--- config.mk ---
export PLATFORM = asap7
export DESIGN_NAME = ray_cast_scheduler
export DESIGN_NICKNAME = d
export VERILOG_FILES = /design/src/rtl/ray_cast_scheduler.sv
export SDC_FILE = /design/constraint.sdc
export NUM_CORES = 1
export LEC_CHECK = 0
export ABC_AREA = 1
export BUFFER_PORTS_ARGS = -buffer_cell BUFx2_ASAP7_75t_R
export CORE_MARGIN = 1
export CORE_UTILIZATION = 61
export CORNER = BC
export DETAILED_ROUTE_END_ITERATION = 16
export GPL_ROUTABILITY_DRIVEN = 0
export GPL_TIMING_DRIVEN = 1
export PLACE_DENSITY_LB_ADDON = 0.2
export SLEW_MARGIN = 20
export SYNTH_ARGS = -nofsm -noshare
export SYNTH_HDL_FRONTEND = slang
export SYNTH_SLANG_ARGS = --single-unit
--- constraint.sdc ---
# times in ps, capacitances in fF
create_clock -name clock -period 685 [get_ports clock]
set_input_delay 68.5 -clock clock [delete_from_list [all_inputs] [get_ports clock]]
set_output_delay 68.5 -clock clock [all_outputs]
set_load 0.5 [all_outputs]
--- src/rtl/ray_cast_scheduler.sv ---
// ray_cast_scheduler
//  Per-frame ray scheduler for the raycaster. Sweeps NUM_COLS screen columns,
//  steps the ray angle in fixed point (integer degrees + 1/1024 degree fraction),
//  launches the horizontal and vertical wall-intersection engines together,
//  collects both results, picks the nearer hit and writes it to the column buffer.
//
//  Optional build macro: RAY_TIMEOUT_EN
//    defined   - per-ray watchdog in WAIT; missing engine results after
//                TIMEOUT_CYC cycles are treated as "no wall"; adds the
//                sticky output timeout_seen (cleared on LATCH).
//    undefined - WAIT blocks until both engines report.
//
//  Ports
//    clock, resetn            clock, synchronous active-low reset
//    start_frame              frame request, honoured only in IDLE
//    player_X/Y, view_ang_X/Y player position and view angle, latched at frame start
//    ray_X/Y, ray_alpha_X/Y   ray origin and angle presented to both engines
//    begin_h/v                one-cycle engine launch pulses
//    h_end/v_end, h_found/v_found, h_wallX/Y, v_wallX/Y   engine results
//    col_we, col_addr, col_dist, col_side                 column-buffer write
//    frame_busy, frame_done   sweep status
//    timeout_seen             (RAY_TIMEOUT_EN only) a ray hit the watchdog
//
//  state  | meaning
//  IDLE   | waiting for start_frame
//  LATCH  | capture player/view, compute first ray angle
//  LAUNCH | begin_h/begin_v high, result flags cleared
//  WAIT   | collecting h_end / v_end
//  SELECT | choose nearer hit, arm the column write
//  WRITE  | col_we high
//  NEXT   | advance column and angle, or finish the frame

module ray_cast_scheduler #(
    parameter int NUM_COLS    = 160,
    parameter int HALF_FOV_X  = 30,
    parameter int STEP_X      = 0,
    parameter int STEP_Y      = 384,
`ifdef RAY_TIMEOUT_EN
    parameter int TIMEOUT_CYC = 1024,
`endif
    localparam int COL_W      = $clog2(NUM_COLS)
) (
    input  logic                    clock,
    input  logic                    resetn,
    input  logic                    start_frame,
    input  logic signed [12:0]      player_X,
    input  logic signed [12:0]      player_Y,
    input  logic [9:0]              view_ang_X,
    input  logic [9:0]              view_ang_Y,
    output logic signed [12:0]      ray_X,
    output logic signed [12:0]      ray_Y,
    output logic [9:0]              ray_alpha_X,
    output logic [9:0]              ray_alpha_Y,
    output logic                    begin_h,
    output logic                    begin_v,
    input  logic                    h_end,
    input  logic                    v_end,
    input  logic                    h_found,
    input  logic                    v_found,
    input  logic signed [12:0]      h_wallX,
    input  logic signed [12:0]      h_wallY,
    input  logic signed [12:0]      v_wallX,
    input  logic signed [12:0]      v_wallY,
    output logic                    col_we,
    output logic [COL_W-1:0]        col_addr,
    output logic [12:0]             col_dist,
    output logic                    col_side,
    output logic                    frame_busy,
    output logic                    frame_done
`ifdef RAY_TIMEOUT_EN
    ,
    output logic                    timeout_seen
`endif
);

    typedef enum logic [2:0] {
        IDLE, LATCH, LAUNCH, WAIT, SELECT, WRITE, NEXT
    } state_t;

    localparam logic [COL_W-1:0] LAST_COL = COL_W'(NUM_COLS - 1);

    state_t             state;
    logic [COL_W-1:0]   col;
    logic               h_done, v_done;
    logic               h_hit, v_hit;
    logic signed [12:0] h_x, h_y, v_x, v_y;

`ifdef RAY_TIMEOUT_EN
    localparam int TO_W = (TIMEOUT_CYC > 1) ? $clog2(TIMEOUT_CYC) : 1;
    logic [TO_W-1:0] to_cnt;
`endif

    // Chebyshev distance: both hits sit on the same ray, so max(|dx|,|dy|)
    // orders them exactly without a multiplier.
    function automatic logic [12:0] cheb(input logic signed [12:0] wx,
                                         input logic signed [12:0] wy,
                                         input logic signed [12:0] rx,
                                         input logic signed [12:0] ry);
        logic signed [13:0] dx, dy;
        logic [13:0]        ax, ay;
        dx = {wx[12], wx} - {rx[12], rx};
        dy = {wy[12], wy} - {ry[12], ry};
        ax = dx[13] ? 14'(-dx) : 14'(dx);
        ay = dy[13] ? 14'(-dy) : 14'(dy);
        return (ax >= ay) ? ax[12:0] : ay[12:0];
    endfunction

    logic [12:0] d_h, d_v, sel_dist;
    logic        sel_side;

    always_comb begin
        d_h      = cheb(h_x, h_y, ray_X, ray_Y);
        d_v      = cheb(v_x, v_y, ray_X, ray_Y);
        sel_dist = 13'h1FFF;
        sel_side = 1'b0;
        if (h_hit && v_hit) begin
            // tie goes to the horizontal-grid hit
            if (d_v < d_h) begin
                sel_dist = d_v;
                sel_side = 1'b1;
            end else begin
                sel_dist = d_h;
            end
        end else if (h_hit) begin
            sel_dist = d_h;
        end else if (v_hit) begin
            sel_dist = d_v;
            sel_side = 1'b1;
        end
    end

    // First ray angle: view - HALF_FOV_X, folded back into 0..359.
    logic [11:0] a_start;
    always_comb begin
        a_start = {2'b00, view_ang_X} + 12'd360 - 12'(HALF_FOV_X);
        if (a_start >= 12'd360)
            a_start = a_start - 12'd360;
    end

    // Per-column step with fraction carry into the integer degrees.
    logic [10:0] frac_sum;
    logic [10:0] ang_sum;
    always_comb begin
        frac_sum = {1'b0, ray_alpha_Y} + 11'(STEP_Y);
        ang_sum  = {1'b0, ray_alpha_X} + 11'(STEP_X) + {10'd0, frac_sum[10]};
        if (ang_sum >= 11'd360)
            ang_sum = ang_sum - 11'd360;
    end

    always_ff @(posedge clock) begin
        if (!resetn) begin
            state       <= IDLE;
            col         <= '0;
            h_done      <= 1'b0;
            v_done      <= 1'b0;
            h_hit       <= 1'b0;
            v_hit       <= 1'b0;
            h_x         <= '0;
            h_y         <= '0;
            v_x         <= '0;
            v_y         <= '0;
            ray_X       <= '0;
            ray_Y       <= '0;
            ray_alpha_X <= '0;
            ray_alpha_Y <= '0;
            begin_h     <= 1'b0;
            begin_v     <= 1'b0;
            col_we      <= 1'b0;
            col_addr    <= '0;
            col_dist    <= '0;
            col_side    <= 1'b0;
            frame_busy  <= 1'b0;
            frame_done  <= 1'b0;
`ifdef RAY_TIMEOUT_EN
            to_cnt       <= '0;
            timeout_seen <= 1'b0;
`endif
        end else begin
            begin_h    <= 1'b0;
            begin_v    <= 1'b0;
            col_we     <= 1'b0;
            frame_done <= 1'b0;
            case (state)
                IDLE: begin
                    if (start_frame) begin
                        frame_busy <= 1'b1;
                        state      <= LATCH;
                    end
                end
                LATCH: begin
                    ray_X       <= player_X;
                    ray_Y       <= player_Y;
                    ray_alpha_X <= a_start[9:0];
                    ray_alpha_Y <= view_ang_Y;
                    col         <= '0;
                    begin_h     <= 1'b1;
                    begin_v     <= 1'b1;
`ifdef RAY_TIMEOUT_EN
                    timeout_seen <= 1'b0;
`endif
                    state       <= LAUNCH;
                end
                LAUNCH: begin
                    h_done <= 1'b0;
                    v_done <= 1'b0;
                    h_hit  <= 1'b0;
                    v_hit  <= 1'b0;
`ifdef RAY_TIMEOUT_EN
                    to_cnt <= TO_W'(TIMEOUT_CYC - 1);
`endif
                    state  <= WAIT;
                end
                WAIT: begin
                    if (h_end && !h_done) begin
                        h_done <= 1'b1;
                        h_hit  <= h_found;
                        h_x    <= h_wallX;
                        h_y    <= h_wallY;
                    end
                    if (v_end && !v_done) begin
                        v_done <= 1'b1;
                        v_hit  <= v_found;
                        v_x    <= v_wallX;
                        v_y    <= v_wallY;
                    end
                    if ((h_done || h_end) && (v_done || v_end)) begin
                        state <= SELECT;
                    end
`ifdef RAY_TIMEOUT_EN
                    else if (to_cnt == '0) begin
                        // an engine that has not answered counts as "no wall"
                        if (!h_done && !h_end) h_hit <= 1'b0;
                        if (!v_done && !v_end) v_hit <= 1'b0;
                        timeout_seen <= 1'b1;
                        state        <= SELECT;
                    end else begin
                        to_cnt <= to_cnt - 1'b1;
                    end
`endif
                end
                SELECT: begin
                    col_dist <= sel_dist;
                    col_side <= sel_side;
                    col_addr <= col;
                    col_we   <= 1'b1;
                    state    <= WRITE;
                end
                WRITE: begin
                    if (col == LAST_COL) begin
                        frame_busy <= 1'b0;
                        frame_done <= 1'b1;
                    end
                    state <= NEXT;
                end
                NEXT: begin
                    if (col == LAST_COL) begin
                        state <= IDLE;
                    end else begin
                        col         <= col + 1'b1;
                        ray_alpha_X <= ang_sum[9:0];
                        ray_alpha_Y <= frac_sum[9:0];
                        begin_h     <= 1'b1;
                        begin_v     <= 1'b1;
                        state       <= LAUNCH;
                    end
                end
                default: state <= IDLE;
            endcase
        end
    end

endmodule

==> run_results.csv, run 1 <==
group,metric,value,unit
drt,routed_wirelength,4.33,mm
layout,insertedDiodeCount,0,
critical_path,r2r_end,"col_dist[4]$_SDFFE_PN0P_",
sta,hold_ws,18.1,ps
sta,max_freq,1.52,GHz
floorplanning,start_util,62.1,%
critical_path,cp_max_fo,12,
synthesis,syn-cell-area,206,µm²
sta,worst_clock_skew,4.67,ps
clock_tree,clkLatencyLatePin,65,ps
critical_path,rrSetupSlack,25,ps
sta,min_period,660,ps
layout,syn_to_final_growth,9.72,%
job,drv_cap,0,
clock_tree,cts_hold_buffers,0,
drt,ant_nets,0,
sta,finalSetupViolations,0,
global_routing,grt_max_degree,77,
placement,place_ws,19.6,ps
floorplanning,fp.dieH,20.4,µm
critical_path,cpMaxStageDelayCell,"DFFHQNx1",
sta,fin_setup_tns,0,ps
drt,drc,0,
synthesis,yosysSeqAreaShare,19.6,%
global_routing,grt_pass1_vias,14000,
sta,min_period_over_period,96.4,%
clock_tree,numCtsBuffers,17,
min_path,holdPathEnd,"v_y[7]$_SDFFE_PN0P_",
drt,drt_iter0_drc,236,
drt,dr.pass1.iters,6,
clock_tree,cts_root_buffer,"BUFx4",
critical_path,path_class,"reg2reg",
run_status,run_status,"finished clean",
floorplanning,core_area,332,µm²
synthesis,synth_flop_cell,"DFFHQNx1",
clock_tree,ctsLongestPathBuffers,2,
min_path,holdPathStages,2,
critical_path,worstPathArrival,712,ps
placement,dp_hpwl,3.54,mm
critical_path,reg2reg_depth,34,
layout,final_common_cell,"INVx1",
placement,port_buffers,177,
clock_tree,clkTransAtPathRegs,12,ps
synthesis,async_reset_ff_share,0,%
synthesis,yosysWarnings,1,
clock_tree,cts_tree,"built",
synthesis,syn_avg_cell_area,0.114,µm²
critical_path,critPathCaptureType,"flop",
critical_path,worstPathRequired,737,ps
clock_tree,htree_num_levels,4,
global_routing,grt_pass1_wl,6.80,mm
floorplanning,num_io_pins,178,
synthesis,synthDistinctLibCells,43,
layout,drive_gt1_share,36.8,%
sta,finalHoldViolCount,0,
min_path,hp-class,"in2reg",
synthesis,synth_seq_cells,139,
sta,setup_ws,25.0,ps
sta,rsz0062_at_grt,"false",
floorplanning,dieArea,416,µm²
sta,drv_slew,0,
critical_path,worstReg2RegStart,"ray_Y[1]$_SDFFE_PN0P_",
clock_tree,cts.sinks,139,
critical_path,crit_path_frequent_cell,"OAI21x1",
sta,relSlewSlack,25.5,%
global_routing,gr-total-overflow,0,
drt,routedWlPerCell,2.05,µm
floorplanning,rows,67,
min_path,hold_start,"v_wallY[7]",
synthesis,synth_cells,1804,
sta,tightest_slew,239,ps
critical_path,cp-start-kind,"flop",
global_routing,grt_use_total,12.7,%
drt,viasPerCell,7.21,
synthesis,synth_fp_nets,1917,
floorplanning,dieWidth,20.4,µm
drt,vias,15200,
layout,final_net_count,2078,
layout,layout_common_cells,"INVx1 (243), NAND2x1 (229), NOR2x1 (214), BUFx2 (177), OA21x2 (175)",
critical_path,cp_slowest_stage_delay,69,ps
-- flip-flops by register name, indices dropped and copies added (netlist names) --
register / flops
ray_X: 13
v_done: 1
v_x: 13
col_side: 1
v_hit: 1
frame_done: 1
h_hit: 1
col_addr: 8
h_y: 13
state: 3
ray_alpha_Y: 10
h_x: 13
ray_Y: 13
begin_v: 1
col: 8
h_done: 1
frame_busy: 1
col_dist: 13
ray_alpha_X: 10
v_y: 13
col_we: 1
-- kinds of logic after synthesis --
family / count (synthesis) / synth area share (%)
and+or+nand+nor: 599 / 28.0
xor gates and xnor gates: 163 / 12.7
AOI/OAI and AO/OA: 551 / 29.5
buffers and inverters: 337 / 8.96
DFF: 139 / 19.6
adders and majority gates: 15 / 1.24
-- critical path, delay by kind of cell (launching register included) --
kind | cells | cell delay (ps)
simple gates | 9 | 145
xor+xnor | 2 | 60
flops | 1 | 69
compound gates | 16 | 215
buf+inv | 5 | 84
fa+ha+maj | 2 | 59
-- area by class of cell --
type,count,area [µm²]
Fill cell,1868,106
Tap cell,134,3.91
Clock inverter,5,0.452
Inverter,267,12.3
Timing Repair Buffer,212,16.3
Sequential cell,139,40.6
Clock buffer,25,5.50
Multi-Input combinational cell,1328,147
-- repair_timing --
action | 4_1_cts | 5_1_grt
setup endpoints to repair | 0 | 13
gates resized for setup | 0 | 4
setup buffers | 0 | 17
-- Yosys cell counts (all sizes together) (14+ instances only) --
library cell	instances	share of area, %
AND2	41	1.7
AND3	27	1.1
AO21	69	2.9
AOI21	102	5.8
BUF	70	3.0
DFFHQN	139	20
INV	267	6.0
NAND2	244	11
NAND3	34	2.8
NOR2	226	9.9
NOR3	14	1.1
OA21	175	8.7
OA211	36	2.0
OAI21	145	8.2
XNOR2	50	3.9
XOR2	113	8.8
-- routing by layer --
metal  track usage [%]  up-vias  routed length (µm)
M7                   0        -                   0
M1                   -     6097                   -
M3                25.7      787                2120
M2                29.9     8191                1680
M4                3.21      144                 400
M6                   0        0                   0
M5                2.97        0                 138
-- per-stage QoR --
| stage | cells | instance area, µm² | utilization (%) |
|---|---|---|---|
| finish | 2110 | 226 | 68.2 |
| global route | 2110 | 226 | 68.2 |
| CTS | 2091 | 224 | 67.5 |
| detailed placement | 2061 | 218 | 65.7 |
| global placement | 2061 | 218 | 65.7 |
| floorplan | 1804 | 206 | - |
-- how the worst max path moves through the flow --
stage | start | endpoint | slack [ps] | cells after the start
floorplan | ray_Y[0]$_SDFFE_PN0P_ | col_dist[8]$_SDFFE_PN0P_ | 68 | 37
global placement | ray_Y[1]$_SDFFE_PN0P_ | col_side$_SDFFE_PN0P_ | 31 | 34
detailed placement | ray_Y[0]$_SDFFE_PN0P_ | col_side$_SDFFE_PN0P_ | 20 | 36
CTS | ray_Y[0]$_SDFFE_PN0P_ | col_side$_SDFFE_PN0P_ | 11 | 36
global route | ray_Y[1]$_SDFFE_PN0P_ | col_dist[1]$_SDFFE_PN0P_ | 0.8 | 33
finish | ray_Y[1]$_SDFFE_PN0P_ | col_dist[4]$_SDFFE_PN0P_ | 25 | 34
Power of run 1 is left out: the tool's default activity adds up to more than one toggle a clock period on the data nets, which glitch-free logic cannot reach.
==> run 2: changes to the inputs <==
--- a/config.mk
+++ b/config.mk
@@ -7,13 +7,16 @@
 export LEC_CHECK = 0
 export ABC_AREA = 1
 export BUFFER_PORTS_ARGS = -buffer_cell BUFx2_ASAP7_75t_R
+export CELL_PAD_IN_SITES_DETAIL_PLACEMENT = 0
+export CELL_PAD_IN_SITES_GLOBAL_PLACEMENT = 1
 export CORE_MARGIN = 1
-export CORE_UTILIZATION = 61
+export CORE_UTILIZATION = 47
 export CORNER = BC
+export CTS_CLUSTER_DIAMETER = 30
 export DETAILED_ROUTE_END_ITERATION = 16
 export GPL_ROUTABILITY_DRIVEN = 0
 export GPL_TIMING_DRIVEN = 1
-export PLACE_DENSITY_LB_ADDON = 0.2
+export PLACE_DENSITY_LB_ADDON = 0.1
 export SLEW_MARGIN = 20
 export SYNTH_ARGS = -nofsm -noshare
 export SYNTH_HDL_FRONTEND = slang
==> run 2 against run 1 <==
Effect of this change:
- first-iteration DRC count shrank 22%
- count of clock-buffer cells in the layout fell by 4
- largest cell class unchanged
- fmax grew 0.46%
- non-clock buffer count up 12
- setup slack improved by 3.0 ps
- via count fell by 0.39%
- highest routed layer unchanged
- global-route usage shrank 1.7 points
- die area is 27% higher
- final cell count up 1.6%
==> run_results.csv, run 2 (synthesized netlist as in run 1, its figures left out) <==
group,metric,value,unit
run_status,run_status,"finished clean",
critical_path,path_delay_family,"compound AO/OA/AOI/OAI gates",
drt,drt_iter0_drc,183,
layout,drive_gt1_share,37.2,%
critical_path,crit_buf_inv,8,
sta,worst_clock_skew,17.5,ps
sta,fin_setup_tns,0,ps
floorplanning,dieWidth,23.0,µm
min_path,hp-class,"in2reg",
global_routing,grt_use_total,11.0,%
sta,finalHoldViolCount,0,
clock_tree,cts.sinks,139,
sta,max_freq,1.52,GHz
sta,relSlewSlack,19.8,%
critical_path,path_class,"reg2reg",
floorplanning,dieArea,527,µm²
job,drv_cap,0,
drt,routed_wirelength,4.79,mm
clock_tree,ctsLongestPathBuffers,2,
sta,min_period_over_period,95.9,%
placement,place_ws,-1.14,ps
sta,hold_ws,9.11,ps
global_routing,grt_max_degree,78,
layout,insertedDiodeCount,0,
critical_path,worstPathRequired,749,ps
clock_tree,htree_num_levels,4,
global_routing,gr-total-overflow,0,
critical_path,cpMaxStageDelayCell,"DFFHQNx2",
critical_path,cp-start-kind,"flop",
placement,dp_cells,2089,
sta,finalSetupViolations,0,
critical_path,rrSetupSlack,28,ps
layout,layout_common_cells,"INVx1 (243), NAND2x1 (229), NOR2x1 (214), BUFx2 (177), OA21x2 (175)",
sta,drv_slew,0,
floorplanning,rows,77,
floorplanning,start_util,47.5,%
drt,drc,0,
floorplanning,core_area,434,µm²
floorplanning,fp.dieH,23.0,µm
layout,stdcell_count,2144,
drt,viasPerCell,7.07,
layout,final_common_cell,"INVx1",
placement,dp_hpwl,3.93,mm
critical_path,crit_path_frequent_cell,"OAI21x1",
drt,vias,15200,
sta,min_period,657,ps
clock_tree,cts_hold_buffers,0,
critical_path,cp_slowest_stage_delay,49,ps
drt,routedWlPerCell,2.23,µm
critical_path,worstPathArrival,721,ps
drt,dr.pass1.iters,3,
sta,setup_ws,28.0,ps
global_routing,grt_pass1_wl,7.38,mm
placement,port_buffers,177,
clock_tree,cts_tree,"built",
critical_path,cp_max_fo,8,
clock_tree,numCtsBuffers,17,
sta,tightest_slew,257,ps
clock_tree,clkTransAtPathRegs,13,ps
drt,ant_nets,0,
critical_path,critPathCaptureType,"flop",
layout,final_net_count,2090,
clock_tree,cts_root_buffer,"BUFx4",
global_routing,grt_pass1_vias,14000,
layout,syn_to_final_growth,10.9,%
clock_tree,clkLatencyLatePin,77,ps
floorplanning,num_io_pins,178,
==> run 2: path summary, 6_finish.rpt <==
path | start | end | cells after the start
setup reg to reg | ray_Y[0]$_SDFFE_PN0P_ | col_dist[9]$_SDFFE_PN0P_ | 37
hold / removal | v_wallY[3] | v_y[3]$_SDFFE_PN0P_ | 2
hold reg to reg | col_addr[1]$_SDFFE_PN0P_ | col_addr[1]$_SDFFE_PN0P_ | 1
setup / recovery | ray_Y[0]$_SDFFE_PN0P_ | col_dist[9]$_SDFFE_PN0P_ | 37
==> run 2: layer usage <==
metal	wire, µm	GRT usage [%]
M4	298	2.83
M6	0	0
M7	0	0
M5	159	3.07
M2	2070	26.4
M3	2260	21.3
==> run 2: what timing repair did <==
action	CTS	global route
setup buffers	0	19
endpoints found under the setup margin	0	13
gates resized for setup	0	2
==> run 2: area by class of cell <==
cell class	instances	area, µm²
clock buffers	21	4.59
clock inverters	11	1.75
fillers	2480	206
inverters	267	12.3
multi-input cells	1328	147
flip-flops and latches	139	40.5
well taps	154	4.49
repair buffers	224	17.8
==> run 2: metrics by stage <==
step	instance area [µm²]	util, %
6_report	229	52.7
5_1_grt	229	52.7
4_1_cts	226	52.0
3_5_place_dp	220	50.6
3_3_place_gp	220	50.6
2_1_floorplan	206	-
Power of run 2 is left out for the same reason.
==> run 3: changes to the inputs <==
--- a/config.mk
+++ b/config.mk
@@ -17,6 +17,7 @@
 export GPL_ROUTABILITY_DRIVEN = 0
 export GPL_TIMING_DRIVEN = 1
 export PLACE_DENSITY_LB_ADDON = 0.1
+export RECOVER_POWER = 100
 export SLEW_MARGIN = 20
 export SYNTH_ARGS = -nofsm -noshare
 export SYNTH_HDL_FRONTEND = slang
==> run 3 against run 2 <==
Effect of this change:
- register-to-register slack improved by 2 ps
- via count rose by 0.51%
- die area unchanged
- final cell count stayed put
- core utilization fell by 0.19 points
- routed wire length is essentially flat
- largest cell class unchanged
==> run_results.csv, run 3 (synthesized netlist as in run 1, its figures left out) <==
group,metric,value,unit
floorplanning,dieArea,527,µm²
floorplanning,dieWidth,23.0,µm
drt,routed_wirelength,4.79,mm
critical_path,worstPathRequired,750,ps
job,drv_cap,0,
clock_tree,cts.sinks,139,
placement,dp_hpwl,3.93,mm
critical_path,cpMaxStageDelayCell,"DFFHQNx2",
critical_path,cp-start-kind,"flop",
layout,seq_area,40.5,µm²
sta,finalHoldViolCount,0,
layout,drive_gt1_share,36.7,%
placement,port_buffers,177,
critical_path,path_delay_family,"compound AO/OA/AOI/OAI gates",
min_path,holdPathStages,2,
critical_path,crit_buf_inv,8,
floorplanning,start_util,47.5,%
critical_path,critPathCaptureType,"flop",
drt,vias,15200,
sta,worst_clock_skew,17.5,ps
sta,drv_slew,0,
drt,drc,0,
clock_tree,cts_hold_buffers,0,
layout,layout_common_cells,"INVx1 (252), NAND2x1 (229), NOR2x1 (214), BUFx2 (184), OA21x2 (175)",
critical_path,crit_path_frequent_cell,"OAI21x1",
clock_tree,cts_root_buffer,"BUFx4",
critical_path,cp.depth,37,
clock_tree,numCtsBuffers,17,
drt,routedWlPerCell,2.23,µm
floorplanning,fp.dieH,23.0,µm
min_path,hp-class,"in2reg",
critical_path,reg2reg_depth,37,
layout,fill_cells,2491,
clock_tree,clkLatencyLatePin,77,ps
sta,finalSetupViolations,0,
global_routing,grt_max_degree,78,
clock_tree,htree_num_levels,4,
sta,min_period,655,ps
sta,max_freq,1.53,GHz
global_routing,grt_pass1_vias,14000,
run_status,run_status,"finished clean",
clock_tree,ctsLongestPathBuffers,2,
layout,insertedDiodeCount,0,
global_routing,grt_use_total,11.0,%
clock_tree,clkTransAtPathRegs,13,ps
clock_tree,cts_tree,"built",
sta,fin_setup_tns,0,ps
layout,final_net_count,2090,
sta,rsz0062_at_grt,"false",
floorplanning,num_io_pins,178,
critical_path,cp_slowest_stage_delay,49,ps
sta,relSlewSlack,33.8,%
drt,viasPerCell,7.11,
drt,ant_nets,0,
critical_path,path_class,"reg2reg",
critical_path,cp_max_fo,8,
layout,syn_to_final_growth,10.5,%
global_routing,gr-total-overflow,0,
layout,multiInputGateArea,147,µm²
critical_path,worstPathArrival,720,ps
sta,min_period_over_period,95.7,%
drt,dr.pass1.iters,4,
floorplanning,core_area,434,µm²
sta,tightest_slew,212,ps
layout,final_common_cell,"INVx1",
global_routing,grt_pass1_wl,7.38,mm
floorplanning,rows,77,
drt,drt_iter0_drc,188,
-- run 3: changes by cell type in the layout (fill, tap and decap cells not counted), moves of 2 or more --
cell    delta
BUFx2      +7
BUFx10     -3
INVx1      +9
INVx2      -5
INVx3      -2
BUFx3      -3
-- run 3: final timing paths --
check	start	to	slack [ps]
worst max-delay path	ray_Y[0]$_SDFFE_PN0P_	col_dist[9]$_SDFFE_PN0P_	30
worst min-delay path	v_wallY[3]	v_y[3]$_SDFFE_PN0P_	9
worst max register to register	ray_Y[0]$_SDFFE_PN0P_	col_dist[9]$_SDFFE_PN0P_	30
worst min register to register	col_addr[1]$_SDFFE_PN0P_	col_addr[1]$_SDFFE_PN0P_	36
-- run 3: routing by layer --
metal | wire (µm) | GRT usage [%] | vias to the layer above
M1 | - | - | 6122
M2 | 2060 | 26.4 | 8379
M3 | 2270 | 21.3 | 582
M4 | 307 | 2.83 | 154
M5 | 159 | 3.07 | 0
M6 | 0 | 0 | 0
M7 | 0 | 0 | -
-- run 3: final cells by class --
cell class              instances  share of cell area [%]
multi-input cells            1328                    64.6
flip-flops and latches        139                    17.8
repair buffers                224                    7.55
inverters                     267                    5.31
clock buffers                  21                    2.01
well taps                     154                    1.97
clock inverters                11                   0.767
-- run 3: through the flow --
step,setup slack [ps],cells,util [%],hold WS (ps),area (µm²)
global placement,5.13,2089,50.6,36.3,220
global route,0.808,2144,52.5,2.92,228
detailed placement,-1.14,2089,50.6,36.3,220
floorplan,68.5,1804,-,35.1,206
CTS,6.43,2121,52.0,9.22,226
finish,29.7,2144,52.5,9.18,228
-- run 3: timing repair --
action	in CTS	in global routing
endpoints found under the setup margin	0	13
setup buffers	0	19
resized for setup	0	2
Power of run 3 is left out for the same reason.
